## config.mk

```make
export PLATFORM = ihp-sg13g2
export DESIGN_NAME = rcb_frl_train_aligner
export DESIGN_NICKNAME = d
export VERILOG_FILES = /design/src/rtl/rcb_frl_train_aligner_pkg.sv /design/src/rtl/rcb_frl_match_counter.sv /design/src/rtl/rcb_frl_train_aligner.sv
export SDC_FILE = /design/constraint.sdc
export NUM_CORES = 1
export LEC_CHECK = 0
export ABC_CLOCK_PERIOD_IN_PS = 2700
export BUFFER_PORTS_ARGS = -buffer_cell sg13g2_buf_2
export CORE_AREA = 30 30 93 96
export CTS_BUF_LIST = sg13g2_buf_2 sg13g2_buf_4 sg13g2_buf_8
export CTS_CLUSTER_SIZE = 6
export DETAILED_ROUTE_END_ITERATION = 8
export DIE_AREA = 0 0 123 126
export HOLD_SLACK_MARGIN = 0.02
export PLACE_DENSITY = 0.68
export RECOVER_POWER = 100
export SLEW_MARGIN = 20
export SYNTH_ARGS = -nofsm -noshare
export SYNTH_HDL_FRONTEND = slang
export SYNTH_SLANG_ARGS = --single-unit
```

## constraint.sdc

```tcl
create_clock -name i_clk -period 2.7 [get_ports i_clk]
set_input_delay 0.405 -clock i_clk [delete_from_list [all_inputs] [get_ports i_clk]]
set_output_delay 0.405 -clock i_clk [all_outputs]
set_load 0.03 [all_outputs]
```

## src/rtl/rcb_frl_train_aligner_pkg.sv

```systemverilog
// Shared constants for the fast radio link word-alignment stage.
package rcb_frl_train_aligner_pkg;

  // Aligner FSM state encoding
  typedef enum logic [1:0] {
    StSearch   = 2'd0,
    StSlipWait = 2'd1,
    StVerify   = 2'd2,
    StLocked   = 2'd3
  } frl_state_e;

  // Default training byte sent by the far end during link training
  localparam logic [7:0] FRL_TRAIN_PATTERN = 8'hF4;

  // Consecutive matches required before lock is declared
  localparam int unsigned FRL_LOCK_LEN = 16;

  // Terminal value of the 4-bit match counter
  localparam logic [3:0] FRL_MATCH_MAX = 4'(FRL_LOCK_LEN - 1);

endpackage

```

## src/rtl/rcb_frl_match_counter.sv

```systemverilog
// 4-bit saturating counter with synchronous clear and increment enable.
module rcb_frl_match_counter (
  input  logic       i_clk,
  input  logic       i_rst_n,
  input  logic       i_clr,
  input  logic       i_inc,
  output logic [3:0] o_count
);

  logic [3:0] r_count;

  // Clear wins over increment; increment stops at 15 instead of wrapping
  always_ff @(posedge i_clk or negedge i_rst_n) begin
    if (!i_rst_n) begin
      r_count <= 4'd0;
    end else if (i_clr) begin
      r_count <= 4'd0;
    end else if (i_inc && (r_count != 4'hF)) begin
      r_count <= r_count + 4'd1;
    end
  end

  assign o_count = r_count;

endmodule

```

## src/rtl/rcb_frl_train_aligner.sv

```systemverilog
// RX word aligner: bitslips the deserializer until the training byte is seen, then
// requires a run of consecutive matches before raising aligned.
module rcb_frl_train_aligner
  import rcb_frl_train_aligner_pkg::*;
#(
  parameter logic [7:0]  TRAIN_PATTERN = FRL_TRAIN_PATTERN,
  parameter int unsigned SLIP_WAIT     = 4,
  parameter int unsigned MAX_SLIPS     = 8
) (
  input  logic       i_clk,
  input  logic       i_rst_n,
  input  logic [7:0] i_data_in,
  input  logic       i_data_valid,
  input  logic       i_retrain,
  output logic       o_bitslip,
  output logic       o_aligned,
  output logic       o_align_fail,
  output logic [3:0] o_match_count,
  output logic [3:0] o_slip_count
);

  localparam logic [3:0] SlipWaitLd = 4'(SLIP_WAIT);
  localparam logic [3:0] MaxSlipsW  = 4'(MAX_SLIPS);

  frl_state_e r_state, w_state_d;
  logic [3:0] r_slip,  w_slip_d;
  logic [3:0] r_wait,  w_wait_d;
  logic       r_bitslip, w_bitslip_d;
  logic       r_aligned, w_aligned_d;
  logic       r_fail,    w_fail_d;
  logic       w_match_clr, w_match_inc;
  logic       w_match;
  logic [3:0] w_match_count;

  assign w_match = (i_data_in == TRAIN_PATTERN);

  rcb_frl_match_counter u_match_counter (
    .i_clk   (i_clk),
    .i_rst_n (i_rst_n),
    .i_clr   (w_match_clr),
    .i_inc   (w_match_inc),
    .o_count (w_match_count)
  );

  // State and registered outputs
  always_ff @(posedge i_clk or negedge i_rst_n) begin
    if (!i_rst_n) begin
      r_state   <= StSearch;
      r_slip    <= 4'd0;
      r_wait    <= 4'd0;
      r_bitslip <= 1'b0;
      r_aligned <= 1'b0;
      r_fail    <= 1'b0;
    end else begin
      r_state   <= w_state_d;
      r_slip    <= w_slip_d;
      r_wait    <= w_wait_d;
      r_bitslip <= w_bitslip_d;
      r_aligned <= w_aligned_d;
      r_fail    <= w_fail_d;
    end
  end

  // Next-state logic; retrain overrides every other transition
  always_comb begin
    w_state_d   = r_state;
    w_slip_d    = r_slip;
    w_wait_d    = r_wait;
    w_bitslip_d = 1'b0;
    w_aligned_d = r_aligned;
    w_fail_d    = r_fail;
    w_match_clr = 1'b0;
    w_match_inc = 1'b0;

    if (i_retrain) begin
      w_state_d   = StSearch;
      w_slip_d    = 4'd0;
      w_wait_d    = 4'd0;
      w_aligned_d = 1'b0;
      w_match_clr = 1'b1;
    end else begin
      unique case (r_state)
        StSearch: begin
          if (i_data_valid) begin
            if (w_match) begin
              // Match counter is always 0 here, so this yields 1
              w_match_inc = 1'b1;
              w_state_d   = StVerify;
            end else begin
              w_bitslip_d = 1'b1;
              w_wait_d    = SlipWaitLd;
              w_state_d   = StSlipWait;
              if (r_slip >= MaxSlipsW) begin
                // Out of slips: flag it, then keep hunting from slip 0
                w_fail_d = 1'b1;
                w_slip_d = 4'd0;
              end else begin
                w_slip_d = r_slip + 4'd1;
              end
            end
          end
        end
        StSlipWait: begin
          // Counts every clock, valid or not, to cover ISERDES settle time
          if (r_wait != 4'd0) begin
            w_wait_d = r_wait - 4'd1;
          end
          if (r_wait <= 4'd1) begin
            w_state_d = StSearch;
          end
        end
        StVerify: begin
          if (i_data_valid) begin
            if (!w_match) begin
              w_match_clr = 1'b1;
              w_state_d   = StSearch;
            end else if (w_match_count == FRL_MATCH_MAX) begin
              w_state_d   = StLocked;
              w_aligned_d = 1'b1;
            end else begin
              w_match_inc = 1'b1;
            end
          end
        end
        StLocked: begin
          w_aligned_d = 1'b1;
        end
        default: begin
          w_state_d = StSearch;
        end
      endcase
    end
  end

  assign o_bitslip     = r_bitslip;
  assign o_aligned     = r_aligned;
  assign o_align_fail  = r_fail;
  assign o_match_count = w_match_count;
  assign o_slip_count  = r_slip;

endmodule

```

==> run metrics, run 1 <==
global-route wire length before repair=5940 µm; initial core utilization=0.4321; Setup violations, final=0; RSZ-0062 raised after global routing=no; Setup crit start kind=input port; # port buffers=22; Arr. time, crit path=1.33 ns; fmax=0.7897 GHz; Final Critical Period=1.266 ns; CP max FO=7; period utilization=0.4690; initial DRC count=60; placed cells=137; max-fanout violation count=0; synthesized area=0.001733 mm²; routability congestion estimate=0.5288; router iterations before antenna repair=4; Reg clk slew, reported paths=0.05 ns; Avg WL per Cell=25.03 µm; leak pwr=131.4 nW; n_diodes=0; vias per cell=6.159; nets=156; Synth area leaders=dfrbpq_1 (48%), o21ai_1 (6.8%), a21oi_1 (5.8%); cts bufs inserted=5; hpwl dp=2825 µm; post_cts resized=0; FF-to-FF Start=r_state[0]; Syn Nets=123; Tap Count=0; crit path from=i_data_valid; die width=123 µm; number of fill cells=256; vias after detailed routing=893; worst r2r path cells=4; Remaining DRCs=0; worst slew pin tran=0.2564 ns; register bit total from synthesis=17; vias in the first global route=920; WS Path Type=in2reg; Max-slew headroom=0.8977; num rows=17; Hold Path Class=reg2reg; number of hold buffers added after CTS=0; Unique masters post-synth=27; termination of the worst setup path=o_slip_count[3]; CP required=2.77 ns; I/O Pins=23; Max-Cap Viols=0; Clock Tree Root=buf_2; GRT Total Usage=0.03453; area leader, netlist=dfrbpq_1; VDD IR max=0.002205 V; Die H=126 µm; Ys Warns=1; FF-to-FF setup slack=1.50 ns; outcome=completed; CTS H-tree lvls=2; Worst R2R End=o_slip_count[3]; Power Density=249.8 mW/mm²; Post-Route WL=3629 µm; post-detailed-route count of antenna-violating nets=0; area grow syn2layout=13.72%; fin. max-slew vios=0; setup TNS=0 ns; syn avg cell area=15.61 µm²; # clock sinks=17; Final Non-Filler Cells=145; initial antenna violation count=0; post-CTS setup buffers=0; Clock Path Buffers=2; final global-route overflow total=0; Worst-Skew Late Latency=0.20 ns; Die Area=0.01550 mm²; TritonCTS clock tree=built; largest net degree at the start of global routing=9; Setup crit end kind=register; Yosys top cell area share=0.4806; share of cells above drive strength 1=0.1034; cell count after synthesis=111; sequential area share after synthesis=0.4806; Fin. Hold Viols=0; Layout Skew=0.01175 ns; Core ar.=0.004010 mm²
-- cell usage in the layout, fill, tap and decap left out, types with 3 or more instances in the layout --
cell type  instances
nand2_1            7
nor2b_1            3
nor3_1             6
buf_1             20
buf_2             14
inv_1              7
nand3b_1           3
nand4_1            6
nand3_1            8
o21ai_1           13
nor2_1            10
dfrbpq_1          17
nand2b_1           5
a21oi_1           11
-- metal layers --
metal | global-route usage | vias up | wire, µm
Metal3 | 0.05808 | 9 | 1716
Metal4 | 0 | 0 | 42
Metal2 | 0.08306 | 399 | 1870
Metal1 | - | 485 | -
Metal5 | 0 | - | 0
-- power breakdown --
part           switching, W  internal, W
Sequential       0.00000433     0.000347
Clock             0.0000603    0.0000401
Combinational     0.0000256    0.0000147
Total             0.0000903     0.000402
-- cell families after synthesis --
family	count (synthesis)	synth area share
simple gates	57	0.3141
compound gates	30	0.1696
flops	17	0.4806
buf+inv	7	0.03560
-- area by class of cell --
cell class              count  area (µm²)  share of cell area
flip-flops and latches     17       832.8              0.4227
multi-input cells          87       827.4              0.4199
repair buffers             29       226.8              0.1151
clock buffers               5       45.36             0.02302
inverters                   4       21.77             0.01105
clock inverters             3       16.33            0.008287
-- worst max-delay path, stage by stage --
cell      delay (ns)
buf_1           0.07
nor2b_1         0.25
nand2b_1        0.26
or4_2           0.28
a21oi_1         0.07
-- Yosys cell counts, drive strengths merged --
| cell type | number |
|---|---|
| nand4 | 6 |
| nand2b | 5 |
| a22oi | 2 |
| or3 | 2 |
| nor2 | 10 |
| nor3 | 6 |
| o21ai | 13 |
| nor4 | 1 |
| dfrbpq | 17 |
| and3 | 1 |
| or4 | 1 |
| a21oi | 11 |
| or2 | 2 |
| inv | 4 |
| nand3b | 3 |
| nand3 | 8 |
| nand2 | 7 |
| buf | 3 |
| nor2b | 3 |
| and4 | 1 |
| a21o | 2 |
| and2 | 1 |
| a221oi | 2 |
-- flip-flops by register name, indices dropped and copies added (netlist names) --
signal / count
u_match_counter.o_count: 4
o_bitslip: 1
r_state: 2
o_aligned: 1
o_slip_count: 4
o_align_fail: 1
r_wait: 4
-- through the flow --
| stage | hold WS [ns] | instance area (µm²) | utilization | worst slack [ns] | power [W] |
|---|---|---|---|---|---|
| after floorplan | 0.2770 | 1733 | - | 1.549 | 0.0003806 |
| after global placement | 0.2718 | 1943 | 0.4846 | 1.348 | 0.0003987 |
| after detailed placement | 0.2756 | 1943 | 0.4846 | 1.336 | 0.0003994 |
| after CTS | 0.2916 | 2005 | 0.5000 | 1.511 | 0.0004969 |
| after global routing | 0.3026 | 1970 | 0.4914 | 1.370 | 0.0005099 |
| final | 0.2870 | 1970 | 0.4914 | 1.434 | 0.0004922 |
-- worst min-delay path by stage --
stage | startpoint | to | depth (start not counted)
5_1_grt | o_align_fail | o_align_fail | 1
2_1_floorplan | r_wait[3] | r_wait[3] | 2
3_5_place_dp | o_align_fail | o_align_fail | 1
4_1_cts | o_align_fail | o_align_fail | 1
3_3_place_gp | o_align_fail | o_align_fail | 1
6_report | o_align_fail | o_align_fail | 1
No activity file was read; power rests on OpenSTA's default activity.
==> inputs of run 2 (changes only) <==
- ABC_CLOCK_PERIOD_IN_PS: 2700 -> 1230
- clock period: 2.7 -> 1.23 ns (I/O delays scaled with it)
==> run metrics, run 2 (synthesized netlist as in run 1, its figures left out) <==
most frequent cells in the layout=buf_1 (19), dfrbpq_1 (17), buf_2 (15), o21ai_1 (13), a21oi_1 (11); Arr. time, crit path=1.11 ns; Layout Skew=0.004365 ns; num rows=17; number of fill cells=250; I/O Pins=23; cts bufs inserted=5; initial core utilization=0.4321; Max-Cap Viols=0; share of cells above drive strength 1=0.1241; post_cts resized=0; FF-to-FF Start=r_state[0]; global-route wire length before repair=5731 µm; max-fanout violation count=0; Tap Count=0; post-place setup slack=0.1113 ns; vias per cell=6.331; TritonCTS clock tree=built; routability congestion estimate=0.5262; n_diodes=0; area grow syn2layout=14.14%; Avg WL per Cell=25.21 µm; final global-route overflow total=0; Power Density=546.8 mW/mm²; commonest non-fill, non-tap cell in the layout=buf_1; initial antenna violation count=0; post-CTS setup buffers=0; Fin. Hold Viols=0; Die H=126 µm; Setup crit end kind=register; Setup crit start kind=register; hold path start=i_retrain; Remaining DRCs=0; worst r2r path cells=4; Max-slew headroom=0.8820; # clock sinks=17; hpwl dp=2785 µm; Register Area=832.8 µm²; Reg clk slew, reported paths=0.06 ns; Worst R2R End=o_slip_count[3]; router iterations before antenna repair=4; # port buffers=22; RSZ-0062 raised after global routing=no; die width=123 µm; GRT Total Usage=0.03383; WS Path Type=reg2reg; CP required=1.30 ns; FF-to-FF setup slack=0.19 ns; outcome=completed; largest net degree at the start of global routing=9; number of hold buffers added after CTS=0; Die Area=0.01550 mm²; Worst-Skew Late Latency=0.20 ns; post-detailed-route count of antenna-violating nets=0; nets=156; fin. max-slew vios=0; period utilization=0.8453; worst slew pin tran=0.2959 ns; initial DRC count=97; CTS H-tree lvls=2; multi-input logic area=832.8 µm²; worst hold path depth=2; Final Critical Period=1.040 ns; Final WS setup=0.1902 ns; Core ar.=0.004010 mm²; Clock Path Buffers=2; Setup violations, final=0; Clock Tree Root=buf_2; CP max FO=7; Post-Route WL=3656 µm; Hold Path Class=in2reg; vias in the first global route=945; leak pwr=132.4 nW; hold endpoint=r_state[1]; vias after detailed routing=918; fmax=0.9618 GHz; setup TNS=0 ns; VDD IR max=0.004128 V
## run 2: cell count changes in the layout (fill, tap and decap cells not counted)
cell,change
nor2b_1,-1
nor2b_2,+1
buf_1,-1
and4_1,-1
and4_2,+1
buf_2,+1
## run 2: critical path, cell delays in order, from the launching register on
cell and delay, ns:
dfrbpq_1 0.24, nor2b_2 0.14, nand2b_1 0.20, or4_2 0.27, a21oi_1 0.07
## run 2: how the worst max path moves through the flow
stage | start | endpoint | cells after the start
after floorplan | i_data_in[7] | r_state[0] | 5
after global placement | i_data_in[7] | u_match_counter.o_count[1] | 5
after detailed placement | i_data_in[7] | o_align_fail | 6
after CTS | r_state[0] | r_wait[2] | 5
after global routing | r_state[0] | o_slip_count[3] | 4
final | r_state[0] | o_slip_count[3] | 4
## run 2: final cells by class
cell class,instances,area share
multi-input combinational,87,0.4211
clock inverter,3,0.008257
timing repair buffer,29,0.1156
sequential,17,0.4211
inverter,4,0.01101
clock buffer,5,0.02294
## run 2: metrics by stage
stage / power, W / utilization / cells / hold WS, ns / area (µm²)
floorplan: 0.0008355 / - / 111 / 0.2516 / 1733
global placement: 0.0008749 / 0.4846 / 137 / 0.2731 / 1943
detailed placement: 0.0008766 / 0.4846 / 137 / 0.2757 / 1943
CTS: 0.001091 / 0.5000 / 145 / 0.1518 / 2005
global route: 0.001123 / 0.4932 / 145 / 0.1476 / 1978
finish: 0.001081 / 0.4932 / 145 / 0.1634 / 1978
## run 2: routing by layer
metal	GRT usage	routed length (µm)
Metal2	0.08545	1828
Metal5	0	0
Metal4	0	121
Metal3	0.05380	1707
## run 2: power by group
part | switching (W) | internal [W] | total, W
combinational | 0.0000561 | 0.0000335 | 0.0000896
sequential | 0.0000106 | 0.000762 | 0.000773
clock | 0.000131 | 0.0000880 | 0.000219
==> inputs of run 3 (changes only) <==
- ABC_CLOCK_PERIOD_IN_PS: 1230 -> 840
- PLACE_DENSITY: 0.68 -> 0.7
- clock period: 1.23 -> 0.84 ns (I/O delays scaled with it)
==> run metrics, run 3 (synthesized netlist as in run 1, its figures left out) <==
Worst-Skew Late Latency=0.21 ns; largest net degree at the start of global routing=9; Setup violations, final=14; Die Area=0.01550 mm²; post-route design area=0.002368 mm²; failing checks=setup timing; vias in the first global route=1020; # port buffers=22; Fin. Hold Viols=0; Layout Skew=0.02251 ns; router iterations before antenna repair=4; Min Hold Slack=0.1811 ns; Hold Path Class=in2reg; initial core utilization=0.4321; leak pwr=118.3 nW; Max-Cap Viols=0; Setup crit end kind=register; Setup crit start kind=register; Reg clk slew, reported paths=0.08 ns; Tap Count=0; worst slew pin tran=0.2339 ns; wire length on Metal2=2391 µm; fin util=0.5905; routability congestion estimate=0.5227; outcome=finished, violations left; period utilization=1.118; number of hold buffers added after CTS=0; most frequent cells in the layout=buf_1 (28), buf_2 (24), dfrbpq_1 (14), o21ai_1 (13); FF-to-FF setup slack=-0.1 ns; RSZ-0062 raised after global routing=yes; Metal4 WL=144 µm; fin. max-slew vios=0; Final Critical Period=0.9389 ns; initial antenna violation count=0; VDD IR max=0.006794 V; num rows=17; TritonCTS clock tree=built; # clock sinks=17; post-place setup slack=-0.1211 ns; Post-Route WL=4477 µm; placed cells=158; Remaining DRCs=0; vias per cell=6.187; worst hold path depth=4; hold endpoint=o_aligned; Die H=126 µm; share of cells above drive strength 1=0.3041; fmax=1.065 GHz; Final WS setup=-0.09888 ns; hold path start=i_retrain; n_diodes=0; WS Path Type=reg2reg; Arr. time, crit path=0.99 ns; CTS H-tree lvls=2; FF-to-FF Start=r_state[0]; Avg WL per Cell=26.18 µm; CP required=0.89 ns; worst r2r path cells=5; area grow syn2layout=36.65%; Final Non-Filler Cells=171; Max-slew headroom=0.9067; Core ar.=0.004010 mm²; nets=182; hpwl dp=3319 µm; Clock Path Buffers=2; die width=123 µm; post-detailed-route count of antenna-violating nets=0; Worst R2R End=r_wait[2]; Clock Tree Root=buf_2; initial DRC count=77; final global-route overflow total=0; global-route wire length before repair=6566 µm; DP Area=0.002168 mm²; GRT Total Usage=0.03795; commonest non-fill, non-tap cell in the layout=buf_1; cts bufs inserted=5; Metal3 Wirelength=1942 µm; I/O Pins=23; CP max FO=4; Power Density=699.0 mW/mm²; vias after detailed routing=1058; max-fanout violation count=0
==> run 3: cell count changes in the layout (fill, tap and decap cells not counted), sizes merged <==
cell  previous run  this run
buf             34        60
==> run 3: layout make-up <==
| cell class | count | area [µm²] |
|---|---|---|
| fillers | 212 | 1642 |
| clock inverters | 3 | 16.33 |
| clock buffers | 5 | 45.36 |
| inverters | 4 | 21.77 |
| multi-input cells | 87 | 899.9 |
| repair buffers | 55 | 546.1 |
| flip-flops and latches | 17 | 838.3 |
==> run 3: repair_timing <==
action / 4_1_cts / 5_1_grt
gates resized for setup: 7 / 15
setup buffers: 3 / 2
endpoints found under the setup margin: 13 / 17
pin swaps: 14 / 5
cloned: 0 / 0
==> run 3: worst max-delay path by stage <==
| stage | start | endpoint | cells past startpoint |
|---|---|---|---|
| 5_1_grt | r_state[0] | r_wait[2] | 5 |
| 3_5_place_dp | i_data_in[7] | r_state[0] | 6 |
| 6_report | r_state[0] | r_wait[2] | 5 |
| 2_1_floorplan | i_data_in[7] | r_state[0] | 5 |
| 3_3_place_gp | i_data_in[7] | u_match_counter.o_count[2] | 6 |
| 4_1_cts | r_state[0] | r_wait[2] | 5 |
==> run 3: routing by layer <==
layer / vias up / share of wire / track usage
Metal4: 0 / 0.032 / 0.0008963
Metal1: 541 / - / -
Metal5: - / 0 / 0
Metal3: 36 / 0.43 / 0.05628
Metal2: 481 / 0.53 / 0.1004
==> run 3: report_power, final <==
group	switching [W]	total, W	internal, W
Combinational	0.000105	0.000193	0.0000883
Sequential	0.0000134	0.00113	0.00112
Clock	0.000203	0.000333	0.000129
Total	0.000322	0.00166	0.00133
==> run 3: worst max-delay path, cell delays in order (launching register included) <==
cell	delay [ns]
dfrbpq_2	0.22
buf_8	0.08
nand2b_2	0.12
o21ai_1	0.05
nand3b_1	0.13
a221oi_1	0.18
==> run 3: metrics by stage <==
step           power, W  setup TNS [ns]
2_1_floorplan  0.001224        -0.02550
3_5_place_dp   0.001314          -1.215
6_report       0.001655         -0.6449
3_3_place_gp   0.001306         -0.9859
5_1_grt        0.001708          -1.317
4_1_cts        0.001640         -0.5245
